`config.mk`:
```
export PLATFORM = ihp-sg13g2
export DESIGN_NAME = conv_addr_seq
export DESIGN_NICKNAME = d
export VERILOG_FILES = /design/src/rtl/conv_pkg.sv /design/src/rtl/conv_addr_seq_counter.sv /design/src/rtl/conv_addr_seq.sv
export SDC_FILE = /design/constraint.sdc
export NUM_CORES = 1
export LEC_CHECK = 0
export ABC_CLOCK_PERIOD_IN_PS = 2100
export BUFFER_PORTS_ARGS = -buffer_cell sg13g2_buf_2
export CELL_PAD_IN_SITES_DETAIL_PLACEMENT = 0
export CELL_PAD_IN_SITES_GLOBAL_PLACEMENT = 1
export CORE_ASPECT_RATIO = 1.25
export CORE_MARGIN = 18
export CORE_UTILIZATION = 44
export CTS_BUF_LIST = sg13g2_buf_16
export CTS_CLUSTER_SIZE = 6
export DETAILED_ROUTE_END_ITERATION = 8
export PLACE_DENSITY_LB_ADDON = 0.05
export SETUP_SLACK_MARGIN = 0.02
export SLEW_MARGIN = 25
export SYNTH_ARGS = -nofsm -noshare
export SYNTH_HDL_FRONTEND = slang
export SYNTH_HIERARCHICAL = 1
export SYNTH_SLANG_ARGS = --single-unit
```
`constraint.sdc`:
```
create_clock -name clk -period 2.1 [get_ports clk]
set_input_delay 0.42 -clock clk [delete_from_list [all_inputs] [get_ports clk]]
set_output_delay 0.42 -clock clk [all_outputs]
set_load 0.1 [all_outputs]
```
`src/rtl/conv_pkg.sv`:
```
// Shared types and defaults for the 1-D convolution address sequencer.
package conv_pkg;

    typedef enum logic [1:0] {
        AK_KER = 2'b00,
        AK_INP = 2'b01,
        AK_OUT = 2'b10
    } addr_kind_e;

    typedef enum logic [2:0] {
        ST_IDLE,
        ST_KER,
        ST_INP,
        ST_OUT,
        ST_FIN
    } conv_seq_state_e;

    localparam int unsigned DEF_KER_LEN  = 20;
    localparam int unsigned DEF_INP_BASE = 20;
    localparam int unsigned DEF_OUT_BASE = 108;
    localparam int unsigned DEF_N_OUT    = 20;

    // Bits needed to count 0..n-1; never narrower than one bit.
    function automatic int unsigned cnt_w(input int unsigned n);
        return (n > 1) ? $clog2(n) : 1;
    endfunction

endpackage

```
`src/rtl/conv_addr_seq_counter.sv`:
```
// tc_counter: up-counter with sync clear/load/enable and a registered terminal-count flag.
module tc_counter #(
    parameter int unsigned MAX_VAL = 1,
    parameter int unsigned CNT_W   = 1
) (
    input  logic             clk,
    input  logic             rst,
    input  logic             clr,
    input  logic             load,
    input  logic [CNT_W-1:0] load_val,
    input  logic             en,
    output logic [CNT_W-1:0] cnt_nxt_c,
    output logic             tc
);

    logic [CNT_W-1:0] cnt_q;
    logic [CNT_W-1:0] cnt_d;
    logic             tc_q;
    logic             tc_d;

    always_comb begin
        cnt_d = cnt_q;
        if (clr) begin
            cnt_d = '0;
        end else if (load) begin
            cnt_d = load_val;
        end else if (en) begin
            cnt_d = cnt_q + CNT_W'(1);
        end
        tc_d = (cnt_d == CNT_W'(MAX_VAL));
    end

    always_ff @(posedge clk) begin
        if (rst) begin
            cnt_q <= '0;
            tc_q  <= (MAX_VAL == 0);
        end else begin
            cnt_q <= cnt_d;
            tc_q  <= tc_d;
        end
    end

    assign cnt_nxt_c = cnt_d;
    assign tc        = tc_q;

endmodule

```
`src/rtl/conv_addr_seq.sv`:
```
// Address sequencer for one 1-D convolution pass: interleaved kernel/input reads, then an output write.
// Optional macro CONV_ADDR_SEQ_DILATION_EN adds parameter DILATION (input step within a window).
module conv_addr_seq
    import conv_pkg::*;
#(
    parameter int unsigned ADDR_W   = 32,
    parameter int unsigned KER_BASE = 0,
    parameter int unsigned KER_LEN  = DEF_KER_LEN,
    parameter int unsigned INP_BASE = DEF_INP_BASE,
    parameter int unsigned OUT_BASE = DEF_OUT_BASE,
    parameter int unsigned N_OUT    = DEF_N_OUT,
    parameter int unsigned STRIDE   = 1
`ifdef CONV_ADDR_SEQ_DILATION_EN
    ,
    parameter int unsigned DILATION = 1
`endif
) (
    input  logic              clk,
    input  logic              rst,
    input  logic              start,
    input  logic              addr_ready,
    output logic              addr_valid,
    output logic [ADDR_W-1:0] addr,
    output logic [1:0]        addr_kind,
    output logic              ker_last,
    output logic              out_last,
    output logic              busy,
    output logic              done
);

`ifdef CONV_ADDR_SEQ_DILATION_EN
    localparam int unsigned INP_STEP = DILATION;
`else
    localparam int unsigned INP_STEP = 1;
`endif
    localparam int unsigned K_W = cnt_w(KER_LEN);
    localparam int unsigned O_W = cnt_w(N_OUT);

    conv_seq_state_e   state_q, state_d;
    logic [ADDR_W-1:0] win_base_q, win_base_d;
    logic [ADDR_W-1:0] inp_ptr_q, inp_ptr_d;

    logic              addr_valid_q, addr_valid_d;
    logic [ADDR_W-1:0] addr_q, addr_d;
    addr_kind_e        addr_kind_q, addr_kind_d;
    logic              ker_last_q, ker_last_d;
    logic              out_last_q, out_last_d;
    logic              busy_q, busy_d;
    logic              done_q, done_d;

    logic              accept;
    logic              k_clr, k_en, k_tc;
    logic              o_clr, o_en, o_tc;
    logic [K_W-1:0]    k_nxt_c;
    logic [O_W-1:0]    o_nxt_c;

    assign accept = addr_valid_q && addr_ready;

    tc_counter #(
        .MAX_VAL (KER_LEN - 1),
        .CNT_W   (K_W)
    ) u_k_cnt (
        .clk       (clk),
        .rst       (rst),
        .clr       (k_clr),
        .load      (1'b0),
        .load_val  ('0),
        .en        (k_en),
        .cnt_nxt_c (k_nxt_c),
        .tc        (k_tc)
    );

    tc_counter #(
        .MAX_VAL (N_OUT - 1),
        .CNT_W   (O_W)
    ) u_o_cnt (
        .clk       (clk),
        .rst       (rst),
        .clr       (o_clr),
        .load      (1'b0),
        .load_val  ('0),
        .en        (o_en),
        .cnt_nxt_c (o_nxt_c),
        .tc        (o_tc)
    );

    // Next state and pointer/counter control; nothing advances without an accept.
    always_comb begin
        state_d    = state_q;
        win_base_d = win_base_q;
        inp_ptr_d  = inp_ptr_q;
        k_clr      = 1'b0;
        k_en       = 1'b0;
        o_clr      = 1'b0;
        o_en       = 1'b0;
        case (state_q)
            ST_IDLE: begin
                if (start) begin
                    state_d    = ST_KER;
                    k_clr      = 1'b1;
                    o_clr      = 1'b1;
                    win_base_d = '0;
                    inp_ptr_d  = ADDR_W'(INP_BASE);
                end
            end
            ST_KER: begin
                if (accept) begin
                    state_d = ST_INP;
                end
            end
            ST_INP: begin
                if (accept) begin
                    if (!k_tc) begin
                        k_en      = 1'b1;
                        inp_ptr_d = inp_ptr_q + ADDR_W'(INP_STEP);
                        state_d   = ST_KER;
                    end else begin
                        state_d = ST_OUT;
                    end
                end
            end
            ST_OUT: begin
                if (accept) begin
                    if (!o_tc) begin
                        o_en       = 1'b1;
                        k_clr      = 1'b1;
                        win_base_d = win_base_q + ADDR_W'(STRIDE);
                        inp_ptr_d  = ADDR_W'(INP_BASE) + win_base_d;
                        state_d    = ST_KER;
                    end else begin
                        state_d = ST_FIN;
                    end
                end
            end
            ST_FIN: begin
                state_d = ST_IDLE;
            end
            default: begin
                state_d = ST_IDLE;
            end
        endcase
    end

    // Beat payload for the upcoming cycle; recomputes identically while stalled.
    always_comb begin
        addr_valid_d = 1'b0;
        addr_d       = '0;
        addr_kind_d  = AK_KER;
        ker_last_d   = 1'b0;
        out_last_d   = 1'b0;
        busy_d       = (state_d != ST_IDLE);
        done_d       = (state_d == ST_FIN);
        case (state_d)
            ST_KER: begin
                addr_valid_d = 1'b1;
                addr_d       = ADDR_W'(KER_BASE) + ADDR_W'(k_nxt_c);
                addr_kind_d  = AK_KER;
                ker_last_d   = (k_nxt_c == K_W'(KER_LEN - 1));
                out_last_d   = (o_nxt_c == O_W'(N_OUT - 1));
            end
            ST_INP: begin
                addr_valid_d = 1'b1;
                addr_d       = inp_ptr_d;
                addr_kind_d  = AK_INP;
                ker_last_d   = (k_nxt_c == K_W'(KER_LEN - 1));
                out_last_d   = (o_nxt_c == O_W'(N_OUT - 1));
            end
            ST_OUT: begin
                addr_valid_d = 1'b1;
                addr_d       = ADDR_W'(OUT_BASE) + ADDR_W'(o_nxt_c);
                addr_kind_d  = AK_OUT;
                out_last_d   = (o_nxt_c == O_W'(N_OUT - 1));
            end
            default: begin
                addr_valid_d = 1'b0;
            end
        endcase
    end

    always_ff @(posedge clk) begin
        if (rst) begin
            state_q      <= ST_IDLE;
            win_base_q   <= '0;
            inp_ptr_q    <= '0;
            addr_valid_q <= 1'b0;
            addr_q       <= '0;
            addr_kind_q  <= AK_KER;
            ker_last_q   <= 1'b0;
            out_last_q   <= 1'b0;
            busy_q       <= 1'b0;
            done_q       <= 1'b0;
        end else begin
            state_q      <= state_d;
            win_base_q   <= win_base_d;
            inp_ptr_q    <= inp_ptr_d;
            addr_valid_q <= addr_valid_d;
            addr_q       <= addr_d;
            addr_kind_q  <= addr_kind_d;
            ker_last_q   <= ker_last_d;
            out_last_q   <= out_last_d;
            busy_q       <= busy_d;
            done_q       <= done_d;
        end
    end

    assign addr_valid = addr_valid_q;
    assign addr       = addr_q;
    assign addr_kind  = addr_kind_q;
    assign ker_last   = ker_last_q;
    assign out_last   = out_last_q;
    assign busy       = busy_q;
    assign done       = done_q;

endmodule
```
`ihp-sg13g2_excerpts/config.mk`:
```
# Excerpt of ihp-sg13g2/config.mk
# A value set with ?= is a default, which the design's own settings replace.
export DONT_USE_CELLS += \
sg13g2_lgcp_1 \
sg13g2_sighold \
sg13g2_slgcp_1 \
sg13g2_dfrbp_2
export CORE_MARGIN ?= 17.5
export PLACE_DENSITY ?= 0.65
export MIN_ROUTING_LAYER    ?= Metal2
export MAX_ROUTING_LAYER    ?= Metal5
```
`ihp-sg13g2_excerpts/tech.lef`:
```
# Excerpt of ihp-sg13g2/lef/sg13g2_tech.lef
LAYER Metal1
  TYPE ROUTING ;
  DIRECTION HORIZONTAL ;
  PITCH 0.42 ;
  WIDTH 0.16 ;
END Metal1
LAYER Metal2
  TYPE ROUTING ;
  DIRECTION VERTICAL ;
  PITCH 0.48 ;
  WIDTH 0.20 ;
END Metal2
LAYER Metal3
  TYPE ROUTING ;
  DIRECTION HORIZONTAL ;
  PITCH 0.42 ;
  WIDTH 0.20 ;
END Metal3
LAYER Metal4
  TYPE ROUTING ;
  DIRECTION VERTICAL ;
  PITCH 0.48 ;
  WIDTH 0.20 ;
END Metal4
LAYER Metal5
  TYPE ROUTING ;
  DIRECTION HORIZONTAL ;
  PITCH 0.42 ;
  WIDTH 0.20 ;
END Metal5
# Excerpt of ihp-sg13g2/lef/sg13g2_stdcell.lef
SITE CoreSite
  CLASS CORE ;
  SIZE 0.48 BY 3.78 ;
END CoreSite
```
`ihp-sg13g2_excerpts/setRC.tcl`:
```
# Excerpt of ihp-sg13g2/setRC.tcl
# kohm/um and pF/um, for estimates until the routed wires are extracted.
set_layer_rc -layer Metal2 -resistance 2.53519E-03 -capacitance 1.69121E-04
set_layer_rc -layer Metal3 -resistance 1.54329E-03 -capacitance 1.82832E-04
set_layer_rc -layer Metal4 -resistance 6.31424E-04 -capacitance 1.66454E-04
set_layer_rc -layer Metal5 -resistance 6.84051E-04 -capacitance 8.57431E-05
set_wire_rc -signal -resistance 2.07259E-03 -capacitance 1.73072E-04
set_wire_rc -clock -resistance 2.48603E-03 -capacitance 1.44812E-04
```
`ihp-sg13g2_excerpts/cells.lib`:
```
/* Excerpt of the cell library that the flow read, with its values unchanged. Cells: for some kinds
   of gate, the type with the most instances after synthesis of run 1. Some cells of the worst setup
   path after synthesis of run 1 are included. Some of that path's arcs have their delay table, with
   only the index points near the path's slews and loads. Of an arc's conditions, only those that
   set its delay on the path are kept. Everything else is left out. */
/* ihp-sg13g2/lib/sg13g2_stdcell_typ_1p20V_25C.lib */
library (sg13g2_stdcell_typ_1p20V_25C) {
  delay_model : table_lookup;
  capacitive_load_unit (1,pf);
  leakage_power_unit : "1pW";
  time_unit : "1ns";
  voltage_unit : "1V";
  nom_temperature : 25;
  nom_voltage : 1.2;
  operating_conditions (sg13g2_stdcell_typ_1p20V_25C) {
    process : 1;
    temperature : 25;
    voltage : 1.2;
  }
  lu_table_template (TIMING_DELAY_7x7ds1) {
    variable_1 : input_net_transition;
    variable_2 : total_output_net_capacitance;
  }
  cell (sg13g2_a21oi_1) {
    area : 9.072;
    cell_leakage_power : 114.477;
    pin (Y) {
      direction : "output";
      function : "!((A1*A2)+B1)";
    }
    pin (A1) {
      direction : "input";
      capacitance : 0.00301392;
    }
    pin (A2) {
      direction : "input";
      capacitance : 0.00304949;
    }
    pin (B1) {
      direction : "input";
      capacitance : 0.00287829;
    }
  }
  cell (sg13g2_a22oi_1) {
    area : 10.8486;
    pin (Y) {
      direction : "output";
      function : "!((A1*A2)+(B1*B2))";
      timing () {
        related_pin : "A2";
        timing_sense : negative_unate;
        timing_type : combinational;
        when : "(A1 * B1)";
        cell_fall (TIMING_DELAY_7x7ds1) {
          index_1 ("0.0186, 0.0966");
          index_2 ("0.001, 0.0234");
          values ( \
            "0.0483823, 0.143352", \
            "0.0785711, 0.180684" \
          );
        }
      }
    }
    pin (A1) {
      direction : "input";
      capacitance : 0.00310361;
    }
    pin (A2) {
      direction : "input";
      capacitance : 0.00309569;
    }
    pin (B1) {
      direction : "input";
      capacitance : 0.00303787;
    }
    pin (B2) {
      direction : "input";
      capacitance : 0.00301539;
    }
  }
  cell (sg13g2_dfrbpq_1) {
    area : 48.9888;
    cell_leakage_power : 510.516;
    pin (Q) {
      direction : "output";
      function : "IQ";
    }
    pin (CLK) {
      direction : "input";
      capacitance : 0.00276968;
    }
    pin (D) {
      direction : "input";
      capacitance : 0.00141962;
    }
    pin (RESET_B) {
      direction : "input";
      capacitance : 0.00508666;
    }
    ff (IQ,IQN) {
      clear : "RESET_B'";
      clocked_on : "CLK";
      next_state : "D";
    }
  }
  cell (sg13g2_inv_1) {
    area : 5.4432;
    pin (Y) {
      direction : "output";
      function : "!(A)";
      timing () {
        related_pin : "A";
        timing_sense : negative_unate;
        timing_type : combinational;
        cell_fall (TIMING_DELAY_7x7ds1) {
          index_1 ("0.0966, 0.174, 0.3294");
          index_2 ("0.001, 0.0234, 0.039");
          values ( \
            "0.0396842, 0.11785, 0.155482", \
            "0.0504068, 0.151895, 0.196172", \
            "0.0639681, 0.20284, 0.259958" \
          );
        }
      }
    }
    pin (A) {
      direction : "input";
      capacitance : 0.00286745;
    }
  }
  cell (sg13g2_nand2_1) {
    area : 7.2576;
    pin (Y) {
      direction : "output";
      function : "!(A*B)";
      timing () {
        related_pin : "B";
        timing_sense : negative_unate;
        timing_type : combinational;
        cell_fall (TIMING_DELAY_7x7ds1) {
          index_1 ("0.0186, 0.0966, 0.174");
          index_2 ("0.001, 0.0234");
          values ( \
            "0.0350609, 0.128175", \
            "0.0596944, 0.16506", \
            "0.0739712, 0.196359" \
          );
        }
      }
    }
    pin (A) {
      direction : "input";
      capacitance : 0.00288593;
    }
    pin (B) {
      direction : "input";
      capacitance : 0.00297812;
    }
  }
  cell (sg13g2_nor2_1) {
    area : 7.2576;
    cell_leakage_power : 82.9235;
    pin (Y) {
      direction : "output";
      function : "!(A+B)";
      timing () {
        related_pin : "B";
        timing_sense : negative_unate;
        timing_type : combinational;
        cell_rise (TIMING_DELAY_7x7ds1) {
          index_1 ("0.0186, 0.0966, 0.174");
          index_2 ("0.001, 0.0234");
          values ( \
            "0.0354437, 0.167884", \
            "0.0583183, 0.203188", \
            "0.0706742, 0.236449" \
          );
        }
      }
    }
    pin (A) {
      direction : "input";
      capacitance : 0.00304068;
    }
    pin (B) {
      direction : "input";
      capacitance : 0.00291906;
    }
  }
  cell (sg13g2_o21ai_1) {
    area : 9.072;
    cell_leakage_power : 126.64;
    pin (Y) {
      direction : "output";
      function : "!((A1+A2)*B1)";
      timing () {
        related_pin : "A2";
        timing_sense : negative_unate;
        timing_type : combinational;
        cell_rise (TIMING_DELAY_7x7ds1) {
          index_1 ("0.0186, 0.0966");
          index_2 ("0.001, 0.0234");
          values ( \
            "0.0584838, 0.216364", \
            "0.0878974, 0.251992" \
          );
        }
      }
    }
    pin (A1) {
      direction : "input";
      capacitance : 0.00337155;
    }
    pin (A2) {
      direction : "input";
      capacitance : 0.0033406;
    }
    pin (B1) {
      direction : "input";
      capacitance : 0.00320963;
    }
  }
  cell (sg13g2_or3_1) {
    area : 12.7008;
    pin (X) {
      direction : "output";
      function : "(A+B+C)";
      timing () {
        related_pin : "B";
        timing_sense : positive_unate;
        timing_type : combinational;
        cell_fall (TIMING_DELAY_7x7ds1) {
          index_1 ("0.174, 0.3294");
          index_2 ("0.001, 0.0234");
          values ( \
            "0.177169, 0.254006", \
            "0.209146, 0.28931" \
          );
        }
      }
    }
    pin (A) {
      direction : "input";
      capacitance : 0.00259423;
    }
    pin (B) {
      direction : "input";
      capacitance : 0.00252763;
    }
    pin (C) {
      direction : "input";
      capacitance : 0.00240308;
    }
  }
  cell (sg13g2_xnor2_1) {
    area : 14.5152;
    pin (Y) {
      direction : "output";
      function : "!(A^B)";
      timing () {
        related_pin : "B";
        timing_sense : positive_unate;
        timing_type : combinational;
        when : "A";
        cell_fall (TIMING_DELAY_7x7ds1) {
          index_1 ("0.0966, 0.174, 0.3294");
          index_2 ("0.001, 0.0234");
          values ( \
            "0.103958, 0.197621", \
            "0.124748, 0.219568", \
            "0.154555, 0.252014" \
          );
        }
      }
    }
    pin (A) {
      direction : "input";
      capacitance : 0.00562179;
    }
    pin (B) {
      direction : "input";
      capacitance : 0.00508831;
    }
  }
}
```
# [Word level (Yosys, flattened, before mapping)]
# Index checks and enable logic that the tools add are counted.
[word_totals] mem_bits_rw=0 memories=0 rom_bits=0 register_bits=118 in_bits=4 elab_cells=76 latchBits=0 output_inout_bits=39
[op_classes] div_mod_pow=0 mux=33 n_shift=0 magnitude_cmp=0 add_sub_neg=6 eq_ne=12 bitwise_logic=2 reduce_logical=9 n_mul=0
[op_table] cell="$mux 32" count=8
[op_table] cell="$pmux 32 s3" count=2
[op_table] cell="$add 32x1->32 const B" count=2
[op_table] cell="$pmux 32 s2" count=1
[op_table] cell="$add 5x32->32 const A" count=1
[op_table] cell="$mux 5" count=4
[op_table] cell="$mux 3" count=5
[op_table] cell="$eq 3x2->1 const B" count=4
[op_table] cell="$pmux 3 s4" count=1
[op_table] cell="$add 5x1->5 const B" count=2
[op_table] cell="$eq 5x5->1 const B" count=2
[op_table] cell="$mux 1" count=9
[op_table] cell="$add 7x5->8 const A" count=1
[op_table] cell="$eq 3x1->1 const B" count=2
[op_table] cell="$ne 2x2->1 const B" count=3
[op_table] cell="$reduce_or 2->1" count=3
[op_table] cell="$pmux 2 s2" count=1
[op_table] cell="$reduce_and 4->1" count=1
[op_table] cell="$eq 3x3->1 const B" count=1
[op_table] cell="$logic_not 3->1" count=1
[op_table] cell="$reduce_bool 3->1" count=1
[op_table] cell="$reduce_or 3->1" count=1
[op_table] cell="$mux 2" count=1
[op_table] cell="$not 1->1" count=2
[op_table] cell="other kinds (3)" count=3

# [Depth between registers and ports, before layout]
# Gate-level depths: netlist of run 1.
[depth] depth_word=7 depth_mapped=17 mapped_depth_nobuf=13

# [Cells and area by module]
# Netlist of run 1, hierarchy kept.
[modules_own_cells] module="conv_addr_seq" seq_area_each_um2=5143.8 area_per_inst_um2=11430.1 cells_each=778 n_inst=1
[modules_own_cells] module="tc_counter" seq_area_each_um2=293.9 area_per_inst_um2=698.5 cells_each=48 n_inst=2

# [Least setup slack after synthesis of run 1]
# Ideal clock, no wire load.
[synth_timing] kind="register to register" startpoint="register addr_valid_q (netlist: addr_valid)" endpoint="register addr_q[4] (netlist: addr[4])" synth_period_minus_slack_ns=2.455 setup_ns=0.123 n_path_buf=3 t_arrival_ns=2.332 setup_slack_ns=-0.355 t_required_ns=1.977 path_stages_with_launch=17 path_cell_list="dfrbpq_1 -> nand2_1 -> or3_1 -> buf_1 -> inv_1 -> buf_1 -> buf_1 -> nand4_1 -> xnor2_1 -> o21ai_1 -> inv_1 -> nor2_1 -> xnor2_1 -> nand2_1 -> o21ai_1 -> a22oi_1 -> nor2_1"
[synth_via] elab_chain_len=7 elab_cells_between_ends=22 classes_between="add/sub (1); eq/ne (3); mux (17); reduce/logical (1)"
[synth_rtl] element="start: declaration" line_no="conv_addr_seq.sv:43" rtl="logic addr_valid_q, addr_valid_d;"
[synth_rtl] element="start signal: assignment" line_no="conv_addr_seq.sv:196" rtl="addr_valid_q <= addr_valid_d;"
[synth_rtl] element="$logic_and 1x1->1" line_no="conv_addr_seq.sv:57" rtl="assign accept = addr_valid_q && addr_ready;"
[synth_rtl] element="$mux 1" line_no="conv_addr_seq.sv:123" rtl="if (accept) begin"
[synth_rtl] element="$mux 1" line_no="conv_addr_seq.sv:96" rtl="case (state_q)"
[synth_rtl] element="named net o_en" line_no="conv_addr_seq.sv:53" rtl="logic o_clr, o_en, o_tc;"
[synth_rtl] element="$mux 5" line_no="conv_addr_seq_counter.sv:27" rtl="end else if (en) begin"
[synth_rtl] element="$mux 5" line_no="conv_addr_seq_counter.sv:23" rtl="if (clr) begin"
[synth_rtl] element="named net o_nxt_c[3]" line_no="conv_addr_seq.sv:55" rtl="logic [O_W-1:0] o_nxt_c;"
[synth_rtl] element="$add 7x5->8" line_no="conv_addr_seq.sv:170" rtl="addr_d = ADDR_W'(OUT_BASE) + ADDR_W'(o_nxt_c);"
[synth_rtl] element="$pmux 32 s3" line_no="conv_addr_seq.sv:153" rtl="case (state_d)"
[synth_rtl] element="end signal: assignment" line_no="conv_addr_seq.sv:197" rtl="addr_q <= addr_d;"
[synth_rtl] element="end: declaration" line_no="conv_addr_seq.sv:44" rtl="logic [ADDR_W-1:0] addr_q, addr_d;"
# The timed path passes the listed nets, and every way through them passes these cells.
# A chain may end at the register's enable or synchronous reset.

# [Final worst setup path of run 1]
[layout_timing] startpoint="register win_base_q[10]" endpoint="register inp_ptr_q[30]"
[layout_via] elab_chain_len=5
[layout_rtl] element="start: declaration" line_no="conv_addr_seq.sv:40" rtl="logic [ADDR_W-1:0] win_base_q, win_base_d;"
[layout_rtl] element="start signal: assignment" line_no="conv_addr_seq.sv:194" rtl="win_base_q <= win_base_d;"
[layout_rtl] element="$add 32x1->32" line_no="conv_addr_seq.sv:127" rtl="win_base_d = win_base_q + ADDR_W'(STRIDE);"
[layout_rtl] element="$add 5x32->32" line_no="conv_addr_seq.sv:128" rtl="inp_ptr_d = ADDR_W'(INP_BASE) + win_base_d;"
[layout_rtl] element="$mux 32" line_no="conv_addr_seq.sv:124" rtl="if (!o_tc) begin"
[layout_rtl] element="$mux 32" line_no="conv_addr_seq.sv:123"
[layout_rtl] element="$pmux 32 s3" line_no="conv_addr_seq.sv:96"
[layout_rtl] element="end signal: assignment" line_no="conv_addr_seq.sv:195" rtl="inp_ptr_q <= inp_ptr_d;"
[layout_rtl] element="end: declaration" line_no="conv_addr_seq.sv:41" rtl="logic [ADDR_W-1:0] inp_ptr_q, inp_ptr_d;"
# No other way between the ends.

# [The excerpt's cells in the synthesized netlist of run 1]
[synth_cell_usage] cell="dfrbpq_1" count=117 total_area_um2=5731.7
[synth_cell_usage] cell="nor2_1" count=108 total_area_um2=783.8
[synth_cell_usage] cell="a21oi_1" count=78 total_area_um2=707.6
[synth_cell_usage] cell="o21ai_1" count=67 total_area_um2=607.8
[synth_cell_usage] cell="nand2_1" count=55 total_area_um2=399.2
[synth_cell_usage] cell="inv_1" count=46 total_area_um2=250.4
[synth_cell_usage] cell="xnor2_1" count=20 total_area_um2=290.3
[synth_cell_usage] cell="a22oi_1" count=18 total_area_um2=195.3
[synth_cell_usage] cell="or3_1" count=4 total_area_um2=50.8
[synth_cell_usage] cell="types not in the excerpt (25)" count=361 total_area_um2=3810.2
[synth_cell_usage] cell="total" count=874 total_area_um2=12827.1

# [Worst setup path after synthesis of run 1, arc by arc]
# Ideal clock, no wire load.
[synth_path_start] kind="register to register" launch_clock_arrival_ns=0.0000
[synth_path_arcs] cell="dfrbpq_1" pins="CLK to Q" edge_in_out="rise to rise" input_slew_ns=0.0000 load_pF=0.1120 cell_delay_ns=0.4584
[synth_path_arcs] cell="nand2_1" pins="A to Y" edge_in_out="rise to fall" input_slew_ns=0.4586 load_pF=0.0174 cell_delay_ns=0.2384
[synth_path_arcs] cell="or3_1" pins="B to X" edge_in_out="fall to fall" input_slew_ns=0.1867 load_pF=0.0022 cell_delay_ns=0.1840
[synth_path_arcs] cell="buf_1" pins="A to X" edge_in_out="fall to fall" input_slew_ns=0.0344 load_pF=0.0081 cell_delay_ns=0.0769
[synth_path_arcs] cell="inv_1" pins="A to Y" edge_in_out="fall to rise" input_slew_ns=0.0354 load_pF=0.0076 cell_delay_ns=0.0451
[synth_path_arcs] cell="buf_1" pins="A to X" edge_in_out="rise to rise" input_slew_ns=0.0417 load_pF=0.0294 cell_delay_ns=0.1420
[synth_path_arcs] cell="buf_1" pins="A to X" edge_in_out="rise to rise" input_slew_ns=0.1278 load_pF=0.0412 cell_delay_ns=0.2078
[synth_path_arcs] cell="nand4_1" pins="A to Y" edge_in_out="rise to fall" input_slew_ns=0.1760 load_pF=0.0102 cell_delay_ns=0.1849
[synth_path_arcs] cell="xnor2_1" pins="B to Y" edge_in_out="fall to fall" input_slew_ns=0.1656 load_pF=0.0032 cell_delay_ns=0.1316
[synth_path_arcs] cell="o21ai_1" pins="A2 to Y" edge_in_out="fall to rise" input_slew_ns=0.0468 load_pF=0.0083 cell_delay_ns=0.1210
[synth_path_arcs] cell="inv_1" pins="A to Y" edge_in_out="rise to fall" input_slew_ns=0.1199 load_pF=0.0053 cell_delay_ns=0.0594
[synth_path_arcs] cell="nor2_1" pins="B to Y" edge_in_out="fall to rise" input_slew_ns=0.0412 load_pF=0.0140 cell_delay_ns=0.1207
[synth_path_arcs] cell="xnor2_1" pins="B to Y" edge_in_out="rise to rise" input_slew_ns=0.1337 load_pF=0.0031 cell_delay_ns=0.1170
[synth_path_arcs] cell="nand2_1" pins="B to Y" edge_in_out="rise to fall" input_slew_ns=0.0749 load_pF=0.0031 cell_delay_ns=0.0625
[synth_path_arcs] cell="o21ai_1" pins="B1 to Y" edge_in_out="fall to rise" input_slew_ns=0.0548 load_pF=0.0032 cell_delay_ns=0.0456
[synth_path_arcs] cell="a22oi_1" pins="A2 to Y" edge_in_out="rise to fall" input_slew_ns=0.0817 load_pF=0.0028 cell_delay_ns=0.0811
[synth_path_arcs] cell="nor2_1" pins="B to Y" edge_in_out="fall to rise" input_slew_ns=0.0770 load_pF=0.0014 cell_delay_ns=0.0552
[synth_capture] t_arrival_ns=2.3316 t_required_ns=1.9769 setup_slack_ns=-0.3547

==> out/results.md, run 1 <==
• **Crit Path Category** reg2reg
• **commonest non-fill, non-tap cells in the layout** sg13g2_tiehi, sg13g2_dfrbpq_1, sg13g2_nor2_1
• **final worst-path cycle share** 89.4%
• **startpoint of the most critical hold path** win_base_q[31]
• **Row Count** 50
• **Placeable Area** 28800 um2
• **shortest period the worst path allows** 1.88 ns
• **reg2reg path depth** 7
• **floorplan die height** 227 um
• **main combinational cell family by area after synthesis** simple AND/OR/NAND/NOR gates
• **result of the run** complete, but fails checks
• **vias** 6600
• **areal power density over the cells** 475 nW/um2
• **number of diodes** 0
• **number of well-tap cells placed** 0
• **antenna viol nets, final** 0
• **Cells after Synth** 874
• **clock root buffer** sg13g2_buf_16
• **YS warnings** 5
• **dominant register cell in the synthesized netlist** sg13g2_dfrbpq_1
• **filler cell count** 1619
• **netlist area before placement** 12800 um2
• **Die Wd** 189 um
• **post-synthesis simple-gate area fraction** 28.6%
• **clk buf depth** 3
• **count of H-tree levels built during CTS** 5
• **leading area contributor after synthesis** sg13g2_dfrbpq_1
• **Sink Count** 117
• **final-report setup violation count** 0
• **mean instance size in the synthesized netlist** 14.7 um2
• **Hold Buf Count CTS** 0
• **number of I/O port buffers** 42
• **antenna violations before repair** 0
• **max-slew violations** 0
• **fraction of the mapped netlist area in compound gates** 14.4%
• **worst path arrival time** 2.03 ns
• **gpl congestion** 0.478
• **slew at the pin closest to its max-slew limit** 0.381 ns
• **Initial Utilization** 44.6%
• **pins over their fanout limit** 1
• **clock buffers created by TritonCTS** 49
• **total of flip-flops plus latches after synthesis** 117
• **static leakage power** 0.858 uW
• **post-route clock skew** 0.00832 ns
• **later-pin clock latency in the skew report** 0.29 ns
• **cell types occupying the most area after synthesis** sg13g2_dfrbpq_1, sg13g2_nor2_1, sg13g2_a21oi_1, sg13g2_o21ai_1, sg13g2_buf_1
• **largest net degree at the start of global routing** 17
• **Total Neg Setup Slack** 0 ns
• **worst vdd ir** 6.67 mV
• **startpoint of the most critical setup path** win_base_q[10]
• **gr usage total** 8.58%
• **Overflow after GRT** 0
• **kind of start point of the critical path** flop
• **boundary pin count** 43
• **layout net count** 1112
• **unrepaired setup endpoints after global routing** false
• **total routed wirelength** 26.7 mm
• **final routed DRC violation total** 0
• **Die Footprint** 42800 um2
• **Max FO, Critical Path** 7
• **Hold Fails Final Rpt** 0
• **Via density** 5.91
• **max-capacitance violation count** 0
• **Area Overhead vs Synth** 28.4%
• **detail-routed net length per standard cell** 23.9 um
• **vias in the first global route** 6704
• **portion of synthesized cell area occupied by the leading cell type** 44.7%
• **register-to-register setup slack** 0.22 ns
• **smallest setup slack after layout** 0.222 ns
• **global-route wire length before repair** 42.9 mm
• **WHS Path Cells** 2
• **1st-iter DRT viols** 375
• **worst min-delay path class** reg2reg
• **number of distinct library cells after synthesis** 34
• **half-perimeter wire length of the detailed placement result** 20.7 mm
• **length of the first detailed-routing pass in iterations** 4
• **setup slack after placement** 0.0915 ns
• **post-synthesis sequential area ratio** 44.7%
• **leading cell type in the layout, fill and taps excluded** sg13g2_tiehi
• **clock-pin transition on the worst setup and hold timing paths** 0.02 ns
• **critical register-to-register path startpoint** win_base_q[10]
• **failing checks** max-fanout violations
• **Peak Freq** 533 MHz
• **Max-slew headroom** 84.8%
• **kind of capture point of the worst setup path** flop
• **share of cells above drive strength 1** 9.94%
• **post-synthesis xor/xnor area fraction** 3.62%
• **fin util** 57.3%
• **clock tree from TritonCTS** built
• **multiplexer fraction of the synthesized cell area** 1.70%
• **required time at the worst-slack endpoint** 2.25 ns
metal layers:
metal   wire, um  up-vias  global-route usage [%]
Metal1         -     3451                       -
Metal2     14000     2997                    21.5
Metal3     12000      150                    13.6
Metal4       708        2                   0.168
Metal5        47        -                       0
layout make-up:
class                   count  area, um2  area share (%)
multi-input cells         632       6210            37.7
clock inverters            11       59.9           0.364
repair buffers            125        996            6.05
flip-flops and latches    117       5740            34.8
tie cells                 137        994            6.04
inverters                  46        250            1.52
clock buffers              49       2220            13.5
per-stage QoR:
step                hold slack [ns]  instances  total power (uW)  instance area, um2
detailed placement            0.296       1053              3370               14200
finish                        0.299       1117              7820               16500
CTS                           0.299       1113              7850               16400
global placement              0.293       1053              3370               14200
floorplan                     0.272       1007              3290               13800
global route                  0.333       1117              8020               16500
flip-flops by register name, summed over array words and instances, names as in the netlist, 2 cells and up:
name,cells
addr,32
addr_kind,2
inp_ptr_q,32
state_q,3
u_k_cnt/cnt_q,5
u_o_cnt/cnt_q,5
win_base_q,32
final timing paths:
| kind | to |
|---|---|
| max | inp_ptr_q[30] |
| max reg2reg | inp_ptr_q[30] |
| min reg2reg | win_base_q[31] |
| min | win_base_q[31] |
synth_stat cells (all sizes together) (4+ instances only):
cell type,count
dfrbpq,117
nor2,108
a21oi,78
buf,75
o21ai,67
nand2,56
nand3,47
inv,46
nor3,34
and2,27
nand4,27
xnor2,20
nand2b,19
a22oi,18
nand3b,16
and3,14
nor4,14
a221oi,13
nor2b,13
a21o,12
mux2,12
xor2,12
or2,8
and4,7
or4,6
or3,4
what timing repair did:
action                     4_1_cts  5_1_grt
setup endpoints to repair        0        2
gates resized for setup          0        0
setup buffers                    0        4
hold endpoints to repair         0        0
power by group:
part | internal [uW] | switching (uW) | total [uW]
logic | 78.3 | 208 | 286
clock network | 3390 | 1070 | 4460
registers | 3060 | 12.1 | 3070
total | 6530 | 1290 | 7820
critical path: stages (launching register included):
cell	delay [ns]
sg13g2_dfrbpq_1	0.25
sg13g2_nand3_1	0.18
sg13g2_nor4_2	0.34
sg13g2_nand3_1	0.24
sg13g2_nor4_2	0.29
sg13g2_nand4_1	0.19
sg13g2_xnor2_1	0.16
sg13g2_o21ai_1	0.10
kinds of logic after synthesis:
| logic type | count (synthesis) |
|---|---|
| other cells | 4 |
| flops | 117 |
| compound gates | 188 |
| mux | 12 |
| xor+xnor | 32 |
| simple gates | 400 |
| buf+inv | 121 |
No activity file was read; power rests on OpenSTA's default activity.
==> run 2: changes to the inputs <==
--- a/config.mk
+++ b/config.mk
@@ -16,6 +16,7 @@
 export CTS_CLUSTER_SIZE = 6
 export DETAILED_ROUTE_END_ITERATION = 8
 export PLACE_DENSITY_LB_ADDON = 0.05
+export REMOVE_ABC_BUFFERS = 1
 export SETUP_SLACK_MARGIN = 0.02
 export SLEW_MARGIN = 25
 export SYNTH_ARGS = -nofsm -noshare
==> out/results.md, run 2 (synthesis gave the netlist of run 1 again) <==
• **Sink Count** 117, unchanged
• **share of cells above drive strength 1** 10.1%, was 9.94%
• **register-to-register setup slack** 0.24 ns, was 0.22 ns
• **post-route clock skew** 0.00430 ns, was 0.00832 ns
• **unrepaired setup endpoints after global routing** false, unchanged
• **boundary pin count** 43, unchanged
• **pins over their fanout limit** 1, unchanged
• **static leakage power** 0.864 uW, was 0.858 uW
• **reg2reg path depth** 13, was 7
• **Die Footprint** 42800 um2, unchanged
• **final worst-path cycle share** 88.7%, was 89.4%
• **number of I/O port buffers** 42, unchanged
• **fin util** 57.3%, about the same
• **failing checks** max-fanout violations, unchanged
• **count of H-tree levels built during CTS** 5, unchanged
• **max-slew violations** 0, unchanged
• **shortest period the worst path allows** 1.86 ns, was 1.88 ns
• **worst path arrival time** 2.03 ns, about the same
• **Row Count** 50, unchanged
• **Via density** 5.95, was 5.91
• **vias** 6636, was 6600
• **clock-pin transition on the worst setup and hold timing paths** 0.02 ns, about the same
• **Initial Utilization** 44.6%, unchanged
• **Final Total Pwr** 7850 uW, was 7820 uW
• **kind of capture point of the worst setup path** flop, unchanged
• **worst min-delay path class** reg2reg, unchanged
• **required time at the worst-slack endpoint** 2.26 ns, was 2.25 ns
• **largest net degree at the start of global routing** 17, unchanged
• **half-perimeter wire length of the detailed placement result** 20.8 mm, was 20.7 mm
• **Overflow after GRT** 0, unchanged
• **Crit Path Category** reg2reg, unchanged
• **clock root buffer** sg13g2_buf_16, unchanged
• **result of the run** complete, but fails checks, unchanged
• **startpoint of the most critical hold path** win_base_q[31], unchanged
• **total routed wirelength** 27.3 mm, was 26.7 mm
• **filler cell count** 1580, was 1619
• **antenna viol nets, final** 0, unchanged
• **layout net count** 1110, was 1112
• **WHS Path Cells** 2, unchanged
• **commonest non-fill, non-tap cells in the layout** sg13g2_dfrbpq_1, sg13g2_tiehi, sg13g2_nor2_1, was sg13g2_tiehi, sg13g2_dfrbpq_1, sg13g2_nor2_1
• **Die Wd** 189 um, unchanged
• **clock tree from TritonCTS** built, unchanged
• **1st-iter DRT viols** 383, was 375
• **global-route wire length before repair** 43.7 mm, was 42.9 mm
• **kind of start point of the critical path** flop, unchanged
• **final-report setup violation count** 0, unchanged
• **antenna violations before repair** 0, unchanged
• **worst stage delay on the critical path** 0.22 ns, was 0.34 ns
• **Bufs and invs on worst path** 2, was 0
• **Hold Buf Count CTS** 0, unchanged
• **clock buffers created by TritonCTS** 49, unchanged
• **Area Overhead vs Synth** 28.4%, about the same
• **end of the worst register-to-register path** addr[4], was inp_ptr_q[30]
• **Max FO, Critical Path** 6, was 7
• **final routed DRC violation total** 0, unchanged
• **number of diodes** 0, unchanged
• **gr usage total** 8.80%, was 8.58%
• **length of the first detailed-routing pass in iterations** 4, unchanged
• **Peak Freq** 537 MHz, was 533 MHz
• **cells traversed along the worst timing path** nand3b_1 -> or3_1 -> inv_1 -> nand4_1 -> buf_4 -> or4_1 -> nand3_1 -> nor2b_1 -> xnor2_1 -> nand2_1 -> o21ai_1 -> a22oi_1 -> nor2_1, was nand3_1 -> nor4_2 -> nand3_1 -> nor4_2 -> nand4_1 -> xnor2_1 -> o21ai_1
• **detail-routed net length per standard cell** 24.5 um, was 23.9 um
• **Largest delay share family, worst path** simple AND/OR/NAND/NOR gates, unchanged
• **Placeable Area** 28800 um2, unchanged
• **cell with the largest stage delay on the worst path** sg13g2_dfrbpq_1, was sg13g2_nor4_2
• **clk buf depth** 3, unchanged
• **Worst Hold Endpoint** win_base_q[31], unchanged
• **later-pin clock latency in the skew report** 0.29 ns, about the same
• **max-capacitance violation count** 0, unchanged
• **floorplan die height** 227 um, unchanged
• **areal power density over the cells** 476 nW/um2, was 475 nW/um2
• **worst vdd ir** 15.5 mV, was 6.67 mV
• **vias in the first global route** 6606, was 6704
• **number of well-tap cells placed** 0, unchanged
• **Max-slew headroom** 83.9%, was 84.8%
• **critical register-to-register path startpoint** state_q[1], was win_base_q[10]
• **cell area reported after detailed placement** 14200 um2, about the same
• **gpl congestion** 0.487, was 0.478
• **Hold Fails Final Rpt** 0, unchanged
• **Final Cell Area** 16500 um2, about the same
• **worst hold margin** 0.307 ns, was 0.299 ns
• **slew at the pin closest to its max-slew limit** 0.403 ns, was 0.381 ns
run 2: cell count changes in the layout (fill, tap and decap cells not counted):
cell,change
sg13g2_buf_1,-7
sg13g2_buf_2,+3
sg13g2_buf_4,+1
sg13g2_buf_8,+1
sg13g2_dfrbpq_1,+2
sg13g2_dfrbpq_2,-2
sg13g2_inv_1,-1
sg13g2_inv_2,+1
sg13g2_nor2_1,+1
sg13g2_nor2_2,-1
sg13g2_nor2b_1,+1
sg13g2_nor2b_2,-1
run 2: repair_timing:
item / 4_1_cts / 5_1_grt
gates resized for setup: 0 / 1
setup buffers: 0 / 1
setup endpoints to repair: 0 / 3
run 2: worst max-delay path by stage:
stage             startpoint             to  slack (ns)  cells past startpoint
2_1_floorplan     state_q[2]       addr[28]       -1.55                      8
3_3_place_gp      addr_ready       addr[12]         0.1                     10
3_5_place_dp      addr_ready        addr[4]      -0.007                     13
4_1_cts           state_q[1]        addr[4]        0.19                     13
5_1_grt        win_base_q[9]  inp_ptr_q[30]        0.04                      7
6_report          state_q[1]        addr[4]        0.24                     13
run 2: worst min-delay path, stage by stage, from the launching register on:
cell and delay, ns:
sg13g2_dfrbpq_1 0.17, sg13g2_nand2b_1 0.04, sg13g2_a21oi_1 0.05
run 2: per-stage QoR:
| step | setup TNS [ns] | cells | setup slack (ns) |
|---|---|---|---|
| global placement | 0 | 1054 | 0.0969 |
| CTS | 0 | 1114 | 0.193 |
| finish | 0 | 1115 | 0.236 |
| global route | 0 | 1115 | 0.0367 |
| detailed placement | -0.00686 | 1054 | -0.00686 |
| floorplan | -96.76 | 932 | -1.55 |
run 2: report_power, final:
| part | switching, uW | total, uW | internal [uW] |
|---|---|---|---|
| Sequential | 13.0 | 3070 | 3060 |
| Clock | 1100 | 4490 | 3390 |
| Combinational | 211 | 289 | 77.6 |
| Total | 1320 | 7850 | 6520 |
run 2: cell type report:
class | count | area, um2 | share of cell area, %
clock buffers | 49 | 2220 | 13.5
clock inverters | 11 | 59.9 | 0.364
inverters | 46 | 252 | 1.53
multi-input cells | 632 | 6200 | 37.6
flip-flops and latches | 117 | 5730 | 34.8
tie cells | 137 | 994 | 6.04
repair buffers | 123 | 1010 | 6.14
run 2: routing by layer:
layer / wire length (um) / vias up / track usage [%]
Metal1: - / 3457 / -
Metal4: 987 / 0 / 0.399
Metal5: 0 / - / 0
Metal3: 11500 / 161 / 13.1
Metal2: 14800 / 3018 / 23.0
==> run 3: changes to the inputs <==
--- a/config.mk
+++ b/config.mk
@@ -16,6 +16,7 @@
 export CTS_CLUSTER_SIZE = 6
 export DETAILED_ROUTE_END_ITERATION = 8
 export PLACE_DENSITY_LB_ADDON = 0.05
+export RECOVER_POWER = 25
 export REMOVE_ABC_BUFFERS = 1
 export SETUP_SLACK_MARGIN = 0.02
 export SLEW_MARGIN = 25
==> out/results.md, run 3 (synthesis gave the netlist of run 1 again) <==
• **length of the first detailed-routing pass in iterations** 4, unchanged
• **result of the run** complete, but fails checks, unchanged
• **Row Count** 50, unchanged
• **boundary pin count** 43, unchanged
• **worst hold margin** 0.307 ns, about the same
• **areal power density over the cells** 478 nW/um2, was 476 nW/um2
• **count of H-tree levels built during CTS** 5, unchanged
• **antenna violations before repair** 0, unchanged
• **cell area reported after detailed placement** 14200 um2, unchanged
• **clock-pin transition on the worst setup and hold timing paths** 0.02 ns, about the same
• **pins over their fanout limit** 1, unchanged
• **Hold Buf Count CTS** 0, unchanged
• **layout net count** 1110, unchanged
• **worst vdd ir** 15.5 mV, about the same
• **shortest period the worst path allows** 1.88 ns, was 1.86 ns
• **max-slew violations** 0, unchanged
• **Placeable Area** 28800 um2, unchanged
• **final worst-path cycle share** 89.6%, was 88.7%
• **share of cells above drive strength 1** 6.82%, was 10.1%
• **worst path arrival time** 2.05 ns, was 2.03 ns
• **largest net degree at the start of global routing** 17, unchanged
• **cell repeated most along the worst path** sg13g2_buf_1
• **Hold Fails Final Rpt** 0, unchanged
• **filler cell count** 1603, was 1580
• **gpl congestion** 0.487, unchanged
• **Crit Path Category** reg2reg, unchanged
• **clk buf depth** 3, unchanged
• **clock buffers created by TritonCTS** 49, unchanged
• **number of I/O port buffers** 42, unchanged
• **Peak Freq** 531 MHz, was 537 MHz
• **detail-routed net length per standard cell** 24.5 um, about the same
• **total routed wirelength** 27.3 mm, about the same
• **Sink Count** 117, unchanged
• **post-route clock skew** 0.00446 ns, was 0.00430 ns
• **static leakage power** 0.862 uW, was 0.864 uW
• **required time at the worst-slack endpoint** 2.27 ns, was 2.26 ns
• **number of diodes** 0, unchanged
• **Largest delay share family, worst path** buffers and inverters, was simple AND/OR/NAND/NOR gates
• **floorplan die height** 227 um, unchanged
• **antenna viol nets, final** 0, unchanged
• **global-route wire length before repair** 43.7 mm, unchanged
• **worst stage delay on the critical path** 0.22 ns, about the same
• **uppermost metal layer occupied by signal nets** Metal4, unchanged
• **kind of capture point of the worst setup path** flop, unchanged
• **vias in the first global route** 6606, unchanged
• **max-capacitance violation count** 0, unchanged
• **gr usage total** 8.80%, unchanged
• **unrepaired setup endpoints after global routing** false, unchanged
• **kind of start point of the critical path** flop, unchanged
• **number of well-tap cells placed** 0, unchanged
• **Overflow after GRT** 0, unchanged
• **final routed DRC violation total** 0, unchanged
• **Die Footprint** 42800 um2, unchanged
• **smallest setup slack after layout** 0.218 ns, was 0.236 ns
• **Area Overhead vs Synth** 27.9%, was 28.4%
• **vias** 6652, was 6636
• **final-report setup violation count** 0, unchanged
• **Max FO, Critical Path** 8, was 6
• **setup slack after placement** -0.00686 ns, unchanged
• **Metal3 wirelength from detailed routing** 11.5 mm, about the same
• **cell with the largest stage delay on the worst path** sg13g2_dfrbpq_1, unchanged
• **clock tree from TritonCTS** built, unchanged
• **Via density** 5.97, was 5.95
• **Initial Utilization** 44.6%, unchanged
• **commonest non-fill, non-tap cells in the layout** sg13g2_dfrbpq_1, sg13g2_tiehi, sg13g2_buf_1, was sg13g2_dfrbpq_1, sg13g2_tiehi, sg13g2_nor2_1
• **Metal4 wire len** 935 um, was 987 um
• **worst min-delay path class** reg2reg, unchanged
• **Bufs and invs on worst path** 5, was 2
• **slew at the pin closest to its max-slew limit** 0.443 ns, was 0.403 ns
• **later-pin clock latency in the skew report** 0.29 ns, about the same
• **cells traversed along the worst timing path** nand3b_1 -> or3_1 -> inv_1 -> buf_1 -> buf_1 -> buf_1 -> buf_1 -> nand3_1 -> a21o_1 -> nand3_1, was nand3b_1 -> or3_1 -> inv_1 -> nand4_1 -> buf_4 -> or4_1 -> nand3_1 -> nor2b_1 -> xnor2_1 -> nand2_1 -> o21ai_1 -> a22oi_1 -> nor2_1
• **fin util** 57.0%, was 57.3%
• **Final Cell Area** 16400 um2, was 16500 um2
• **Die Wd** 189 um, unchanged
• **failing checks** max-fanout violations, unchanged
• **Metal2 Wirelength** 14.8 mm, about the same
• **clock root buffer** sg13g2_buf_16, unchanged
• **half-perimeter wire length of the detailed placement result** 20.8 mm, unchanged
• **Max-slew headroom** 82.3%, was 83.9%
• **1st-iter DRT viols** 399, was 383
• **Final Total Pwr** 7850 uW, about the same
## run 3: cell types whose count changed in the layout (fill, tap and decap cells not counted)
| cell | before | now |
|---|---|---|
| sg13g2_buf_1 | 72 | 109 |
| sg13g2_buf_2 | 48 | 11 |
## run 3: final timing paths
kind / startpoint / depth (start not counted) / slack (ns) / endpoint
hold / removal: win_base_q[31] / 2 / 0.31 / win_base_q[31]
setup reg to reg: state_q[1] / 10 / 0.22 / inp_ptr_q[31]
setup / recovery: state_q[1] / 10 / 0.22 / inp_ptr_q[31]
hold reg to reg: win_base_q[31] / 2 / 0.31 / win_base_q[31]
## run 3: final cells by class
type                            instances  area, um2  area share (%)
Clock buffer                           49       2220            13.5
Sequential cell                       117       5730            34.9
Timing Repair Buffer                  123        943            5.75
Inverter                               46        252            1.54
Tie cell                              137        994            6.06
Multi-Input combinational cell        632       6200            37.8
Clock inverter                         11       59.9           0.365
## run 3: metrics by stage
step / setup TNS (ns) / instances
after floorplan: -96.76 / 932
after global placement: 0 / 1054
after detailed placement: -0.00686 / 1054
after CTS: 0 / 1114
after global routing: 0 / 1115
final: 0 / 1115
## run 3: worst min-delay path, stage by stage (launching register included)
cell	delay, ns
sg13g2_dfrbpq_1	0.17
sg13g2_nand2b_1	0.04
sg13g2_a21oi_1	0.05
## run 3: repair_timing
item	in CTS	in global routing
gates resized for setup	0	1
hold endpoints to repair	0	0
setup buffers	0	1
setup endpoints to repair	0	3
## run 3: per-layer routing
metal	vias to the layer above	GRT usage [%]
Metal3	181	13.1
Metal2	3013	23.0
Metal4	0	0.399
Metal5	-	0
Metal1	3458	-
## run 3: power breakdown
part / internal (uW) / total, uW / switching, uW
logic: 75.5 / 287 / 211
clock network: 3390 / 4490 / 1100
registers: 3060 / 3070 / 13.1
total: 6520 / 7850 / 1320
